## src/rtl/sar_comp_seq.sv

```systemverilog
// Successive-approximation sequencer for a dynamic latched comparator.
// It phases the comparator, synchronizes the decision, builds the code and returns it over valid/ready.
module sar_comp_seq #(
  parameter int N_BITS        = 8,
  parameter int SETTLE_CYCLES = 2,
  parameter int EVAL_TIMEOUT  = 4
) (
  input  logic              clk,
  input  logic              rst_n,
  input  logic              start,
  output logic              busy,
  output logic              comp_clk,
  output logic              comp_clkb,
  input  logic              comp_outp,
  input  logic              comp_outn,
  output logic [N_BITS-1:0] dac_code,
  output logic [N_BITS-1:0] result,
  output logic              result_valid,
  input  logic              result_ready,
  output logic              meta_err
);

  localparam int IDX_W = (N_BITS > 1) ? $clog2(N_BITS) : 1;
  localparam logic [N_BITS-1:0] MSB_CODE   = {1'b1, {(N_BITS-1){1'b0}}};
  localparam logic [3:0]        SETTLE_MIN = 4'(SETTLE_CYCLES);
  localparam logic [3:0]        EVAL_LAST  = 4'(EVAL_TIMEOUT - 1);
  localparam logic [IDX_W-1:0]  IDX_MSB    = IDX_W'(N_BITS - 1);
  localparam logic [IDX_W-1:0]  IDX_ONE    = IDX_W'(1);
  localparam logic [IDX_W-1:0]  IDX_ZERO   = {IDX_W{1'b0}};

  typedef enum logic [2:0] {
    IDLE   = 3'd0,
    SETTLE = 3'd1,
    EVAL   = 3'd2,
    DECIDE = 3'd3,
    DONE   = 3'd4
  } state_t;

  state_t            state_r;
  logic [3:0]        cnt_r;
  logic [IDX_W-1:0]  bit_idx_r;
  logic              bit_val_r;
  logic              outp_meta_r, outn_meta_r, outp_sync_r, outn_sync_r;
  logic              dec_v_s, settle_done_s, eval_done_s, comp_clk_nxt_s;
  logic [N_BITS-1:0] code_res_s, code_next_s;

  // Decision qualification, comparator phase for next cycle and next trial code
  always_comb begin
    dec_v_s       = outp_sync_r ^ outn_sync_r;
    settle_done_s = (state_r == SETTLE) && (cnt_r >= SETTLE_MIN) && outp_sync_r && outn_sync_r;
    eval_done_s   = (state_r == EVAL) && (dec_v_s || (cnt_r == EVAL_LAST));
    // The comparator evaluates only from the settled SETTLE exit until EVAL resolves
    comp_clk_nxt_s = settle_done_s || ((state_r == EVAL) && !eval_done_s);
    code_res_s            = dac_code;
    code_res_s[bit_idx_r] = bit_val_r;
    code_next_s           = code_res_s;
    if (bit_idx_r != IDX_ZERO) begin
      code_next_s[bit_idx_r - IDX_ONE] = 1'b1;
    end else begin
      code_next_s = code_res_s;
    end
  end

  // Synchronizers, comparator phase flops and conversion state machine
  always_ff @(posedge clk or negedge rst_n) begin
    if (!rst_n) begin
      state_r      <= IDLE;
      cnt_r        <= 4'd0;
      bit_idx_r    <= IDX_ZERO;
      bit_val_r    <= 1'b0;
      outp_meta_r  <= 1'b1;
      outn_meta_r  <= 1'b1;
      outp_sync_r  <= 1'b1;
      outn_sync_r  <= 1'b1;
      comp_clk     <= 1'b0;
      comp_clkb    <= 1'b1;
      busy         <= 1'b0;
      dac_code     <= {N_BITS{1'b0}};
      result       <= {N_BITS{1'b0}};
      result_valid <= 1'b0;
      meta_err     <= 1'b0;
    end else begin
      outp_meta_r <= comp_outp;
      outn_meta_r <= comp_outn;
      outp_sync_r <= outp_meta_r;
      outn_sync_r <= outn_meta_r;
      comp_clk    <= comp_clk_nxt_s;
      comp_clkb   <= ~comp_clk_nxt_s;
      case (state_r)
        IDLE: begin
          if (start) begin
            meta_err  <= 1'b0;
            dac_code  <= MSB_CODE;
            bit_idx_r <= IDX_MSB;
            cnt_r     <= 4'd0;
            busy      <= 1'b1;
            state_r   <= SETTLE;
          end
        end
        SETTLE: begin
          if (settle_done_s) begin
            cnt_r   <= 4'd0;
            state_r <= EVAL;
          end else if (cnt_r != 4'hF) begin
            cnt_r <= cnt_r + 4'd1;
          end
        end
        EVAL: begin
          // A real decision takes priority over a coincident timeout
          if (dec_v_s) begin
            bit_val_r <= outp_sync_r;
            state_r   <= DECIDE;
          end else if (cnt_r == EVAL_LAST) begin
            bit_val_r <= 1'b0;
            meta_err  <= 1'b1;
            state_r   <= DECIDE;
          end else begin
            cnt_r <= cnt_r + 4'd1;
          end
        end
        DECIDE: begin
          dac_code <= code_next_s;
          if (bit_idx_r != IDX_ZERO) begin
            bit_idx_r <= bit_idx_r - IDX_ONE;
            cnt_r     <= 4'd0;
            state_r   <= SETTLE;
          end else begin
            result       <= code_res_s;
            result_valid <= 1'b1;
            state_r      <= DONE;
          end
        end
        DONE: begin
          if (result_ready) begin
            result_valid <= 1'b0;
            busy         <= 1'b0;
            state_r      <= IDLE;
          end
        end
        default: begin
          state_r      <= IDLE;
          busy         <= 1'b0;
          result_valid <= 1'b0;
        end
      endcase
    end
  end

endmodule
```

## config.mk

```make
export PLATFORM = asap7
export DESIGN_NAME = sar_comp_seq
export DESIGN_NICKNAME = d
export VERILOG_FILES = /design/src/rtl/sar_comp_seq.sv
export SDC_FILE = /design/constraint.sdc
export NUM_CORES = 1
export LEC_CHECK = 0
export CAP_MARGIN = 20
export CORE_MARGIN = 1.5
export CORE_UTILIZATION = 30
export CORNER = TC
export DETAILED_ROUTE_END_ITERATION = 8
export DONT_BUFFER_PORTS = 1
export HOLD_SLACK_MARGIN = 12.0
export PLACE_DENSITY = 0.51
export SLEW_MARGIN = 20
export SYNTH_ARGS = -nofsm -noshare
export SYNTH_HDL_FRONTEND = slang
export SYNTH_SLANG_ARGS = --single-unit
```

## constraint.sdc

```tcl
# times in ps, capacitances in fF
create_clock -name clk -period 295 [get_ports clk]
set_input_delay 59 -clock clk [delete_from_list [all_inputs] [get_ports clk]]
set_output_delay 59 -clock clk [all_outputs]
set_load 3 [all_outputs]
```

==> metrics.csv, run 1 <==
stage,metric,value,unit
setup_path,critical path's slowest cell,DFFASRHQNx1,
clocking,H-tree levels,2,
floorplan,Row Count,35,
place,hpwl dp,403,um
setup_path,Worst path max stage delay,85,ps
power_and_ir_drop,switching power,0.162,mW
clocking,clk root buf,BUFx2,
synth,Syn Area/Cell,0.137,um2
cells_and_area,number of antenna diodes,0,
clocking,setup repair bufs after CTS,0,
power_and_ir_drop,sw frac,0.404,
setup_path,Reg2Reg Depth,5,
sta,fmax,3700,MHz
run_status,status,completed,
power_and_ir_drop,Worst VDD drop,0.00239,V
global_routing,largest net degree at the start of global routing,37,
cells_and_area,fillers,469,
clocking,worst-skew pair later-pin latency,52,ps
synth,post-synthesis cell type count,31,
floorplan,initial core utilization,0.312,
routing,DR vias,1984,
setup_path,capture point of the worst reg-to-reg path,cnt_r[1],
job,Max Cap Viol,0,
cells_and_area,synth-to-layout area growth,15.4,%
synth,post-synthesis register bit count,36,
floorplan,full die area,164,um2
global_routing,grt M4 use,0.0215,
synth,post-synthesis compound-gate area fraction,0.195,
cells_and_area,"Cell Count, Final, Fillers Out",327,
synth,post-synthesis adder-cell area fraction,0,
setup_path,Worst setup endpoint,cnt_r[1],
power_and_ir_drop,Int Pwr,0.240,mW
global_routing,vias in the first global route,1797,
clocking,PostCTS Resize Cnt,0,
clocking,CTS tree,built,
setup_path,critical path endpoint category,register,
floorplan,Die W,12.8,um
sta,Setup TNS,0,ps
sta,Final Cycle Share,0.916,
sta,RSZ-0062 raised after global routing,no,
sta,Worst Clk Skew,5.04,ps
routing,DRT Pass-1 Iters,2,
setup_path,CP Data Required Time,330,ps
global_routing,GRT Residual Overflow,0,
synth,simple-gate area share of the yosys netlist,0.225,
place,Buffers on Ports,0,
place,routability-driven placement congestion ratio,0.511,
power_and_ir_drop,power per cell area,12100,nW/um2
routing,M3 WL,245,um
synth,largest family of logic cells by synthesized area,simple AND/OR/NAND/NOR gates,
clocking,CTS buffer count,5,
setup_path,"Cell Chain, Critical Path",OR3x1 -> OR2x2 -> OR5x1 -> NAND2x1 -> AO21x2,
routing,number of DRC markers in iteration 0,27,
sta,Tmin final,270,ps
setup_path,critical path launch point type,register,
floorplan,die height,12.8,um
power_and_ir_drop,Comb pwr share,0.409,
routing,final wirelength,561,um
clocking,CTS max path bufs,2,
worst_hold_path,Worst Hold Class,in2reg,
global_routing,grt M2 use,0.104,
global_routing,Tot GR Track Use,0.0430,
setup_path,Critical Path Source,cnt_r[2],
global_routing,GRT M3 Usage,0.0753,
global_routing,GR peak layer,M2,
sta,final hold violations,0,
synth,XOR/XNOR Fraction of Synth Area,0.0167,
cells_and_area,nets,263,
power_and_ir_drop,leakage power,23.1,nW
sta,Final setup viols,0,
setup_path,Worst EP arrival,305,ps
routing,WL M2,246,um
synth,Syn Inst Count,211,
global_routing,first-pass GRT wire length,918,um
routing,Avg WL per Cell,1.72,um
setup_path,reg2reg start,cnt_r[2],
synth,post-synthesis sequential area ratio,0.473,
clocking,Clock Sink Count,36,
power_and_ir_drop,Clock power frac,0.201,
routing,M4 wire length,57,um
setup_path,crit-path max FO,6,
floorplan,top-level I/O count,27,
routing,Vias per Instance,6.07,
synth,Synthesis Warnings,1,
cells_and_area,"most common cell after layout, fill and taps aside",INVx1,
power_and_ir_drop,sequential share of power,0.391,
routing,DRT antenna net count,0,
routing,DRC viols,0,
clocking,hold_buf cts,6,
cells_and_area,share of cells above drive strength 1,0.214,
clocking,clk slew on worst S/H paths,31,ps
cells_and_area,most frequent cells in the layout,"40 x INVx1, 36 x DFFASRHQNx1, 36 x TIEHIx1",
place,Placed Instances,314,
sta,"Slew Viols, Final",0,
sta,Slew HR,0.480,
floorplan,Core Area,92.4,um2
synth,area of the mapped netlist,28.8,um2
setup_path,worst reg-to-reg setup slack,25,ps
setup_path,CP Class,reg2reg,
sta,Worst-Margin Slew,167,ps
## flip-flops by register name (all words and copies together), names as in the netlist
signal and cells:
outn_meta_r 1, comp_clkb 1, bit_val_r 1, state_r 3, bit_idx_r 3, busy 1, meta_err 1, dac_code 8
outp_meta_r 1, outn_sync_r 1, outp_sync_r 1, comp_clk 1, result_valid 1, cnt_r 4, result 8
## stage by stage
stage                     setup slack (ps)  hold slack [ps]  area (um2)   util  power, mW
after CTS                             24.2             13.1        33.3  0.360      0.405
after floorplan                       40.8             32.3        30.4      -      0.308
after detailed placement              31.6             38.1        32.2  0.349      0.321
final                                 24.8             15.0        33.3  0.360      0.402
after global routing                  15.5             12.1        33.3  0.360      0.419
after global placement                33.9             37.8        32.2  0.349      0.321
## how the worst min path moves through the flow
stage                 start        end  slack, ps  depth (start not counted)
6_report       result_ready       busy         15                          2
5_1_grt        result_ready       busy         12                          2
4_1_cts        result_ready       busy         13                          2
3_5_place_dp          rst_n  comp_clkb         38                          0
3_3_place_gp          rst_n  comp_clkb         38                          0
2_1_floorplan         rst_n  comp_clkb         32                          0
## cell usage after synthesis
master,n,area share
DFFASRHQNx1,36,0.47
BUFx2,2,0.0051
XNOR2x2,1,0.0056
OA21x2,11,0.039
AND2x2,3,0.0091
AND5x1,1,0.0040
AO21x1,20,0.061
OR2x2,8,0.024
OR5x1,1,0.0040
AO22x1,2,0.0091
INVx1,40,0.061
AO222x2,1,0.0061
NOR3x1,1,0.0056
AO32x1,2,0.0081
BUFx6f,1,0.0051
OAI21x1,4,0.016
AOI21x1,1,0.0040
BUFx3,6,0.018
AOI22x1,2,0.010
OR3x2,1,0.0035
AND4x1,7,0.025
OR3x1,19,0.058
OA211x2,3,0.012
AO221x1,3,0.015
AO21x2,4,0.014
AND3x1,4,0.012
TIEHIx1,1,0.0015
NAND3x2,1,0.010
NAND2x1,14,0.042
NOR2x1,9,0.027
XOR2x2,2,0.011
## metal layers
metal,part of all wire,vias to the layer above
M5,0.021,0
M7,0,-
M6,0,0
M1,-,755
M4,0.10,15
M3,0.44,97
M2,0.44,1117
## cells by family (layout without fill, tap and decap cells)
kind of cell / Yosys count / after routing
XOR/XNOR: 3 / 3
buffers and inverters: 49 / 60
flip-flops: 36 / 36
AO/OA/AOI/OAI: 53 / 53
AND/OR/NAND/NOR: 69 / 69
other: 1 / 36
## power by group through the flow
stage / sequential, mW / combinational [mW] / clock [mW]
after CTS: 0.157 / 0.165 / 0.0833
after global placement: 0.161 / 0.160 / 0
final: 0.157 / 0.164 / 0.0807
after detailed placement: 0.161 / 0.160 / 0
after floorplan: 0.150 / 0.158 / 0
after global routing: 0.159 / 0.173 / 0.0872
## cell type report
class,instances,area (um2),share of cell area
Tie cell,36,1.57,0.0473
Sequential cell,36,13.6,0.410
Multi-Input combinational cell,125,12.6,0.378
Tap cell,70,2.04,0.0613
Inverter,40,1.75,0.0526
Timing Repair Buffer,13,1.05,0.0315
Clock buffer,7,0.642,0.0193
## critical path, delay by kind of cell (launching register included)
kind             cells  cell delay (ps)
AND/OR/NAND/NOR      4              144
AO/OA/AOI/OAI        1               25
flip-flops           1               85
Power figures use the tool's default switching activity.
==> run 2: changes to the inputs <==
- PLACE_DENSITY: 0.51 -> default
- PLACE_DENSITY_LB_ADDON: default -> 0.05
==> metrics.csv, run 2 (synthesized netlist as in run 1, its figures left out) <==
stage,metric,value,unit
floorplan,top-level I/O count,27,
setup_path,critical path launch point type,register,
run_status,status,completed,
setup_path,critical path's slowest cell,DFFASRHQNx1,
clocking,CTS tree,built,
floorplan,initial core utilization,0.312,
setup_path,crit-path max FO,10,
setup_path,CP Class,reg2reg,
routing,DR vias,1989,
floorplan,die height,12.8,um
clocking,clk root buf,BUFx2,
clocking,H-tree levels,2,
setup_path,"Cell Chain, Critical Path",INVx1 -> OA211x2 -> OA21x2 -> NAND2x1 -> AO21x2,
sta,Worst Clk Skew,4.91,ps
routing,DRC viols,0,
sta,Final setup viols,0,
cells_and_area,most frequent cells in the layout,"40 x INVx1, 36 x DFFASRHQNx1, 36 x TIEHIx1",
clocking,CTS buffer count,5,
sta,fmax,3690,MHz
cells_and_area,final instance area,33.5,um2
cells_and_area,number of antenna diodes,0,
place,Placed Instances,316,
cells_and_area,"Cell Count, Final, Fillers Out",330,
global_routing,Tot GR Track Use,0.0456,
place,hpwl dp,425,um
routing,number of DRC markers in iteration 0,55,
job,Max Cap Viol,0,
floorplan,Row Count,35,
setup_path,Worst path max stage delay,93,ps
power_and_ir_drop,power per cell area,12100,nW/um2
global_routing,GRT Residual Overflow,0,
sta,Worst-Margin Slew,166,ps
clocking,Clock Sink Count,36,
routing,M4 wire length,58,um
cells_and_area,"most common cell after layout, fill and taps aside",INVx1,
setup_path,Worst EP arrival,306,ps
sta,Final Cycle Share,0.918,
floorplan,full die area,164,um2
power_and_ir_drop,leakage power,23.5,nW
setup_path,critical path endpoint category,register,
worst_hold_path,Worst Hold Class,in2reg,
setup_path,CP Data Required Time,331,ps
sta,"Slew Viols, Final",0,
setup_path,Buffers & Inverters on Critical Path,1,
sta,Slew HR,0.482,
routing,DRT Pass-1 Iters,3,
routing,Avg WL per Cell,1.80,um
clocking,PostCTS Resize Cnt,0,
cells_and_area,Top Registers,"dac_code: 8 flops, result: 8 flops, cnt_r: 4 flops",
place,routability-driven placement congestion ratio,0.527,
clocking,clk slew on worst S/H paths,31,ps
sta,RSZ-0062 raised after global routing,no,
sta,Setup TNS,0,ps
global_routing,vias in the first global route,1833,
floorplan,Core Area,92.4,um2
cells_and_area,Register Area,13.6,um2
place,dpl cell area,32.4,um2
floorplan,Die W,12.8,um
global_routing,first-pass GRT wire length,955,um
cells_and_area,share of cells above drive strength 1,0.223,
cells_and_area,area occupied by multi-input gates,12.6,um2
sta,final hold violations,0,
routing,M3 WL,247,um
cells_and_area,nets,266,
clocking,worst-skew pair later-pin latency,53,ps
power_and_ir_drop,Worst VDD drop,0.00255,V
routing,DRT antenna net count,0,
clocking,CTS max path bufs,2,
cells_and_area,fillers,482,
routing,final wirelength,593,um
global_routing,largest net degree at the start of global routing,37,
routing,Vias per Instance,6.03,
routing,WL M2,271,um
cells_and_area,synth-to-layout area growth,16.3,%
place,Buffers on Ports,0,
setup_path,Top Family by Delay on Critical Path,compound AO/OA/AOI/OAI gates,
sta,Tmin final,271,ps
[run 2: cell types whose count changed in the layout (fill, tap and decap cells not counted)]
| cell | delta |
|---|---|
| BUFx2 | +1 |
| BUFx3 | +2 |
[run 2: stage by stage]
step / total power, mW / worst slack, ps / hold slack, ps / utilization
floorplan: 0.308 / 40.8 / 32.3 / -
global placement: 0.325 / 33.3 / 37.8 / 0.351
detailed placement: 0.324 / 34.0 / 38.2 / 0.351
CTS: 0.410 / 27.8 / 12.4 / 0.362
global route: 0.426 / 19.7 / 14.0 / 0.363
finish: 0.406 / 24.3 / 19.3 / 0.363
[run 2: worst paths after layout]
kind | startpoint | to | slack, ps | cells after the start
setup / recovery | state_r[1] | cnt_r[1] | 24 | 5
hold reg to reg | outp_meta_r | outp_sync_r | 46 | 1
setup reg to reg | state_r[1] | cnt_r[1] | 24 | 5
min in group asynchronous | rst_n | meta_err | 34 | 1
max in group asynchronous | rst_n | comp_clkb | 186 | 1
hold / removal | comp_outn | outn_meta_r | 19 | 2
[run 2: power breakdown]
part,internal [mW],switching (mW),leakage (nW),total (mW)
registers,0.130,0.0264,5.81,0.157
clock network,0.0348,0.0463,0.716,0.0811
logic,0.0768,0.0911,16.9,0.168
total,0.242,0.164,23.5,0.406
[run 2: worst register-to-register path, stage delays in order (launching register included)]
cell	delay, ps
DFFASRHQNx1	93
INVx1	31
OA211x2	46
OA21x2	34
NAND2x1	25
AO21x2	26
[run 2: area by class of cell]
class | count | share of cell area
inverter | 40 | 0.0522
clock buffer | 7 | 0.0191
tie | 36 | 0.0470
timing repair buffer | 16 | 0.0387
sequential | 36 | 0.407
tap | 70 | 0.0609
multi-input combinational | 125 | 0.375
[run 2: layer usage]
metal  part of all wire  track usage  vias to the layer above
M3                 0.42       0.0761                       87
M6                    0            0                        0
M7                    0            0                        -
M2                 0.46        0.113                     1125
M5                0.024       0.0129                        0
M1                    -            -                      761
M4                0.098       0.0235                       16
[run 2: what timing repair did]
item	in CTS	in global routing
setup endpoints to repair	0	0
setup buffers	0	0
hold buffers	6	1
endpoints found under the hold margin	39	1
==> run 3: changes to the inputs <==
==> constraint.sdc (replaced) <==
# times in ps, capacitances in fF
create_clock -name clk -period 295 [get_ports clk]
set_input_delay 14.75 -clock clk [delete_from_list [all_inputs] [get_ports clk]]
set_output_delay 14.75 -clock clk [all_outputs]
set_load 3 [all_outputs]
==> metrics.csv, run 3 (synthesized netlist as in run 1, its figures left out) <==
stage,metric,value,unit
run_status,status,completed,
floorplan,die height,12.8,um
setup_path,Worst EP arrival,306,ps
cells_and_area,fillers,492,
sta,Final Cycle Share,0.913,
cells_and_area,Top Registers,"dac_code: 8 flops, result: 8 flops, cnt_r: 4 flops",
setup_path,worst reg-to-reg setup slack,26,ps
clocking,PostCTS Resize Cnt,0,
setup_path,Worst path max stage delay,93,ps
sta,final hold violations,0,
sta,Setup TNS,0,ps
clocking,Clock Sink Count,36,
setup_path,critical path endpoint category,register,
sta,"Slew Viols, Final",0,
sta,RSZ-0062 raised after global routing,no,
power_and_ir_drop,Int Pwr,0.244,mW
sta,Worst Clk Skew,5.06,ps
setup_path,crit-path max FO,10,
sta,Tmin final,269,ps
power_and_ir_drop,switching power,0.165,mW
power_and_ir_drop,leakage power,24.8,nW
power_and_ir_drop,power per cell area,11800,nW/um2
clocking,worst-skew pair later-pin latency,53,ps
clocking,H-tree levels,2,
global_routing,Tot GR Track Use,0.0468,
floorplan,Core Area,92.4,um2
sta,Worst-Margin Slew,141,ps
cells_and_area,most frequent cells in the layout,"40 x INVx1, 36 x DFFASRHQNx1, 36 x TIEHIx1",
routing,Avg WL per Cell,1.76,um
routing,number of DRC markers in iteration 0,81,
power_and_ir_drop,Total Power,0.408,mW
cells_and_area,area occupied by multi-input gates,12.6,um2
place,dpl cell area,32.4,um2
setup_path,critical path's slowest cell,DFFASRHQNx1,
global_routing,first-pass GRT wire length,983,um
worst_hold_path,Worst Hold Class,in2reg,
clocking,clk slew on worst S/H paths,32,ps
floorplan,Die W,12.8,um
floorplan,top-level I/O count,27,
power_and_ir_drop,Comb pwr share,0.418,
global_routing,GRT Residual Overflow,0,
routing,DRC viols,0,
cells_and_area,nets,282,
setup_path,CP Class,reg2reg,
routing,Vias per Instance,5.99,
clocking,CTS max path bufs,2,
clocking,CTS tree,built,
power_and_ir_drop,Worst VDD drop,0.00260,V
global_routing,vias in the first global route,1903,
global_routing,largest net degree at the start of global routing,32,
floorplan,full die area,164,um2
clocking,hold_buf cts,23,
place,routability-driven placement congestion ratio,0.527,
cells_and_area,"most common cell after layout, fill and taps aside",INVx1,
sta,final hold slack,18.8,ps
setup_path,CP Data Required Time,331,ps
power_and_ir_drop,sw frac,0.403,
setup_path,"Cell Chain, Critical Path",INVx1 -> OA211x2 -> OA21x2 -> NAND2x1 -> AO21x2,
power_and_ir_drop,sequential share of power,0.383,
job,Max Cap Viol,0,
sta,Slew HR,0.558,
cells_and_area,final instance area,34.7,um2
floorplan,Row Count,35,
routing,final wirelength,609,um
cells_and_area,synth-to-layout area growth,20.3,%
clocking,setup repair bufs after CTS,0,
cells_and_area,share of cells above drive strength 1,0.268,
place,Buffers on Ports,0,
floorplan,initial core utilization,0.312,
routing,DRT antenna net count,0,
clocking,CTS buffer count,5,
power_and_ir_drop,Clock power frac,0.199,
sta,fmax,3710,MHz
sta,Final setup viols,0,
cells_and_area,Register Area,13.6,um2
cells_and_area,number of antenna diodes,0,
setup_path,critical path launch point type,register,
clocking,clk root buf,BUFx2,
place,hpwl dp,425,um
routing,DRT Pass-1 Iters,2,
routing,DR vias,2074,
run 3: cell count changes in the layout (fill, tap and decap cells not counted):
cell	delta
BUFx2	+16
run 3: final timing paths:
kind,from,endpoint,cells after the start
setup / recovery,state_r[1],cnt_r[1],5
hold / removal,start,cnt_r[3],4
setup reg to reg,state_r[1],cnt_r[1],5
hold reg to reg,outp_meta_r,outp_sync_r,1
max in group asynchronous,rst_n,state_r[2],5
min in group asynchronous,rst_n,outp_meta_r,5
run 3: metrics by stage:
step	setup slack, ps	utilization	std cells
floorplan	40.8	-	246
detailed placement	34.0	0.351	316
CTS	26.7	0.376	346
global placement	33.3	0.351	316
global route	19.1	0.376	346
finish	25.5	0.376	346
run 3: power groups by stage:
stage	Sequential, mW	Clock (mW)	Combinational, mW
6_report	0.156	0.0814	0.171
2_1_floorplan	0.150	0	0.158
4_1_cts	0.156	0.0845	0.172
3_3_place_gp	0.160	0	0.165
5_1_grt	0.159	0.0896	0.181
3_5_place_dp	0.160	0	0.164
run 3: layout make-up:
| class | count | share of cell area |
|---|---|---|
| Multi-Input combinational cell | 125 | 0.363 |
| Tap cell | 70 | 0.0588 |
| Inverter | 40 | 0.0504 |
| Timing Repair Buffer | 32 | 0.0710 |
| Tie cell | 36 | 0.0454 |
| Sequential cell | 36 | 0.393 |
| Clock buffer | 7 | 0.0185 |
run 3: worst max-delay path, delay by kind of cell (launching register included):
| family | cells | cell delay [ps] |
|---|---|---|
| simple gates | 1 | 24 |
| compound gates | 3 | 105 |
| flops | 1 | 93 |
| buf+inv | 1 | 29 |
run 3: routing by layer:
| metal | share of wire | vias up | routed length [um] | track usage |
|---|---|---|---|---|
| M1 | - | 793 | - | - |
| M2 | 0.46 | 1166 | 279 | 0.117 |
| M3 | 0.43 | 98 | 259 | 0.0792 |
| M4 | 0.094 | 17 | 57 | 0.0227 |
| M5 | 0.020 | 0 | 12 | 0.0122 |
| M6 | 0 | 0 | 0 | 0 |
| M7 | 0 | - | 0 | 0 |
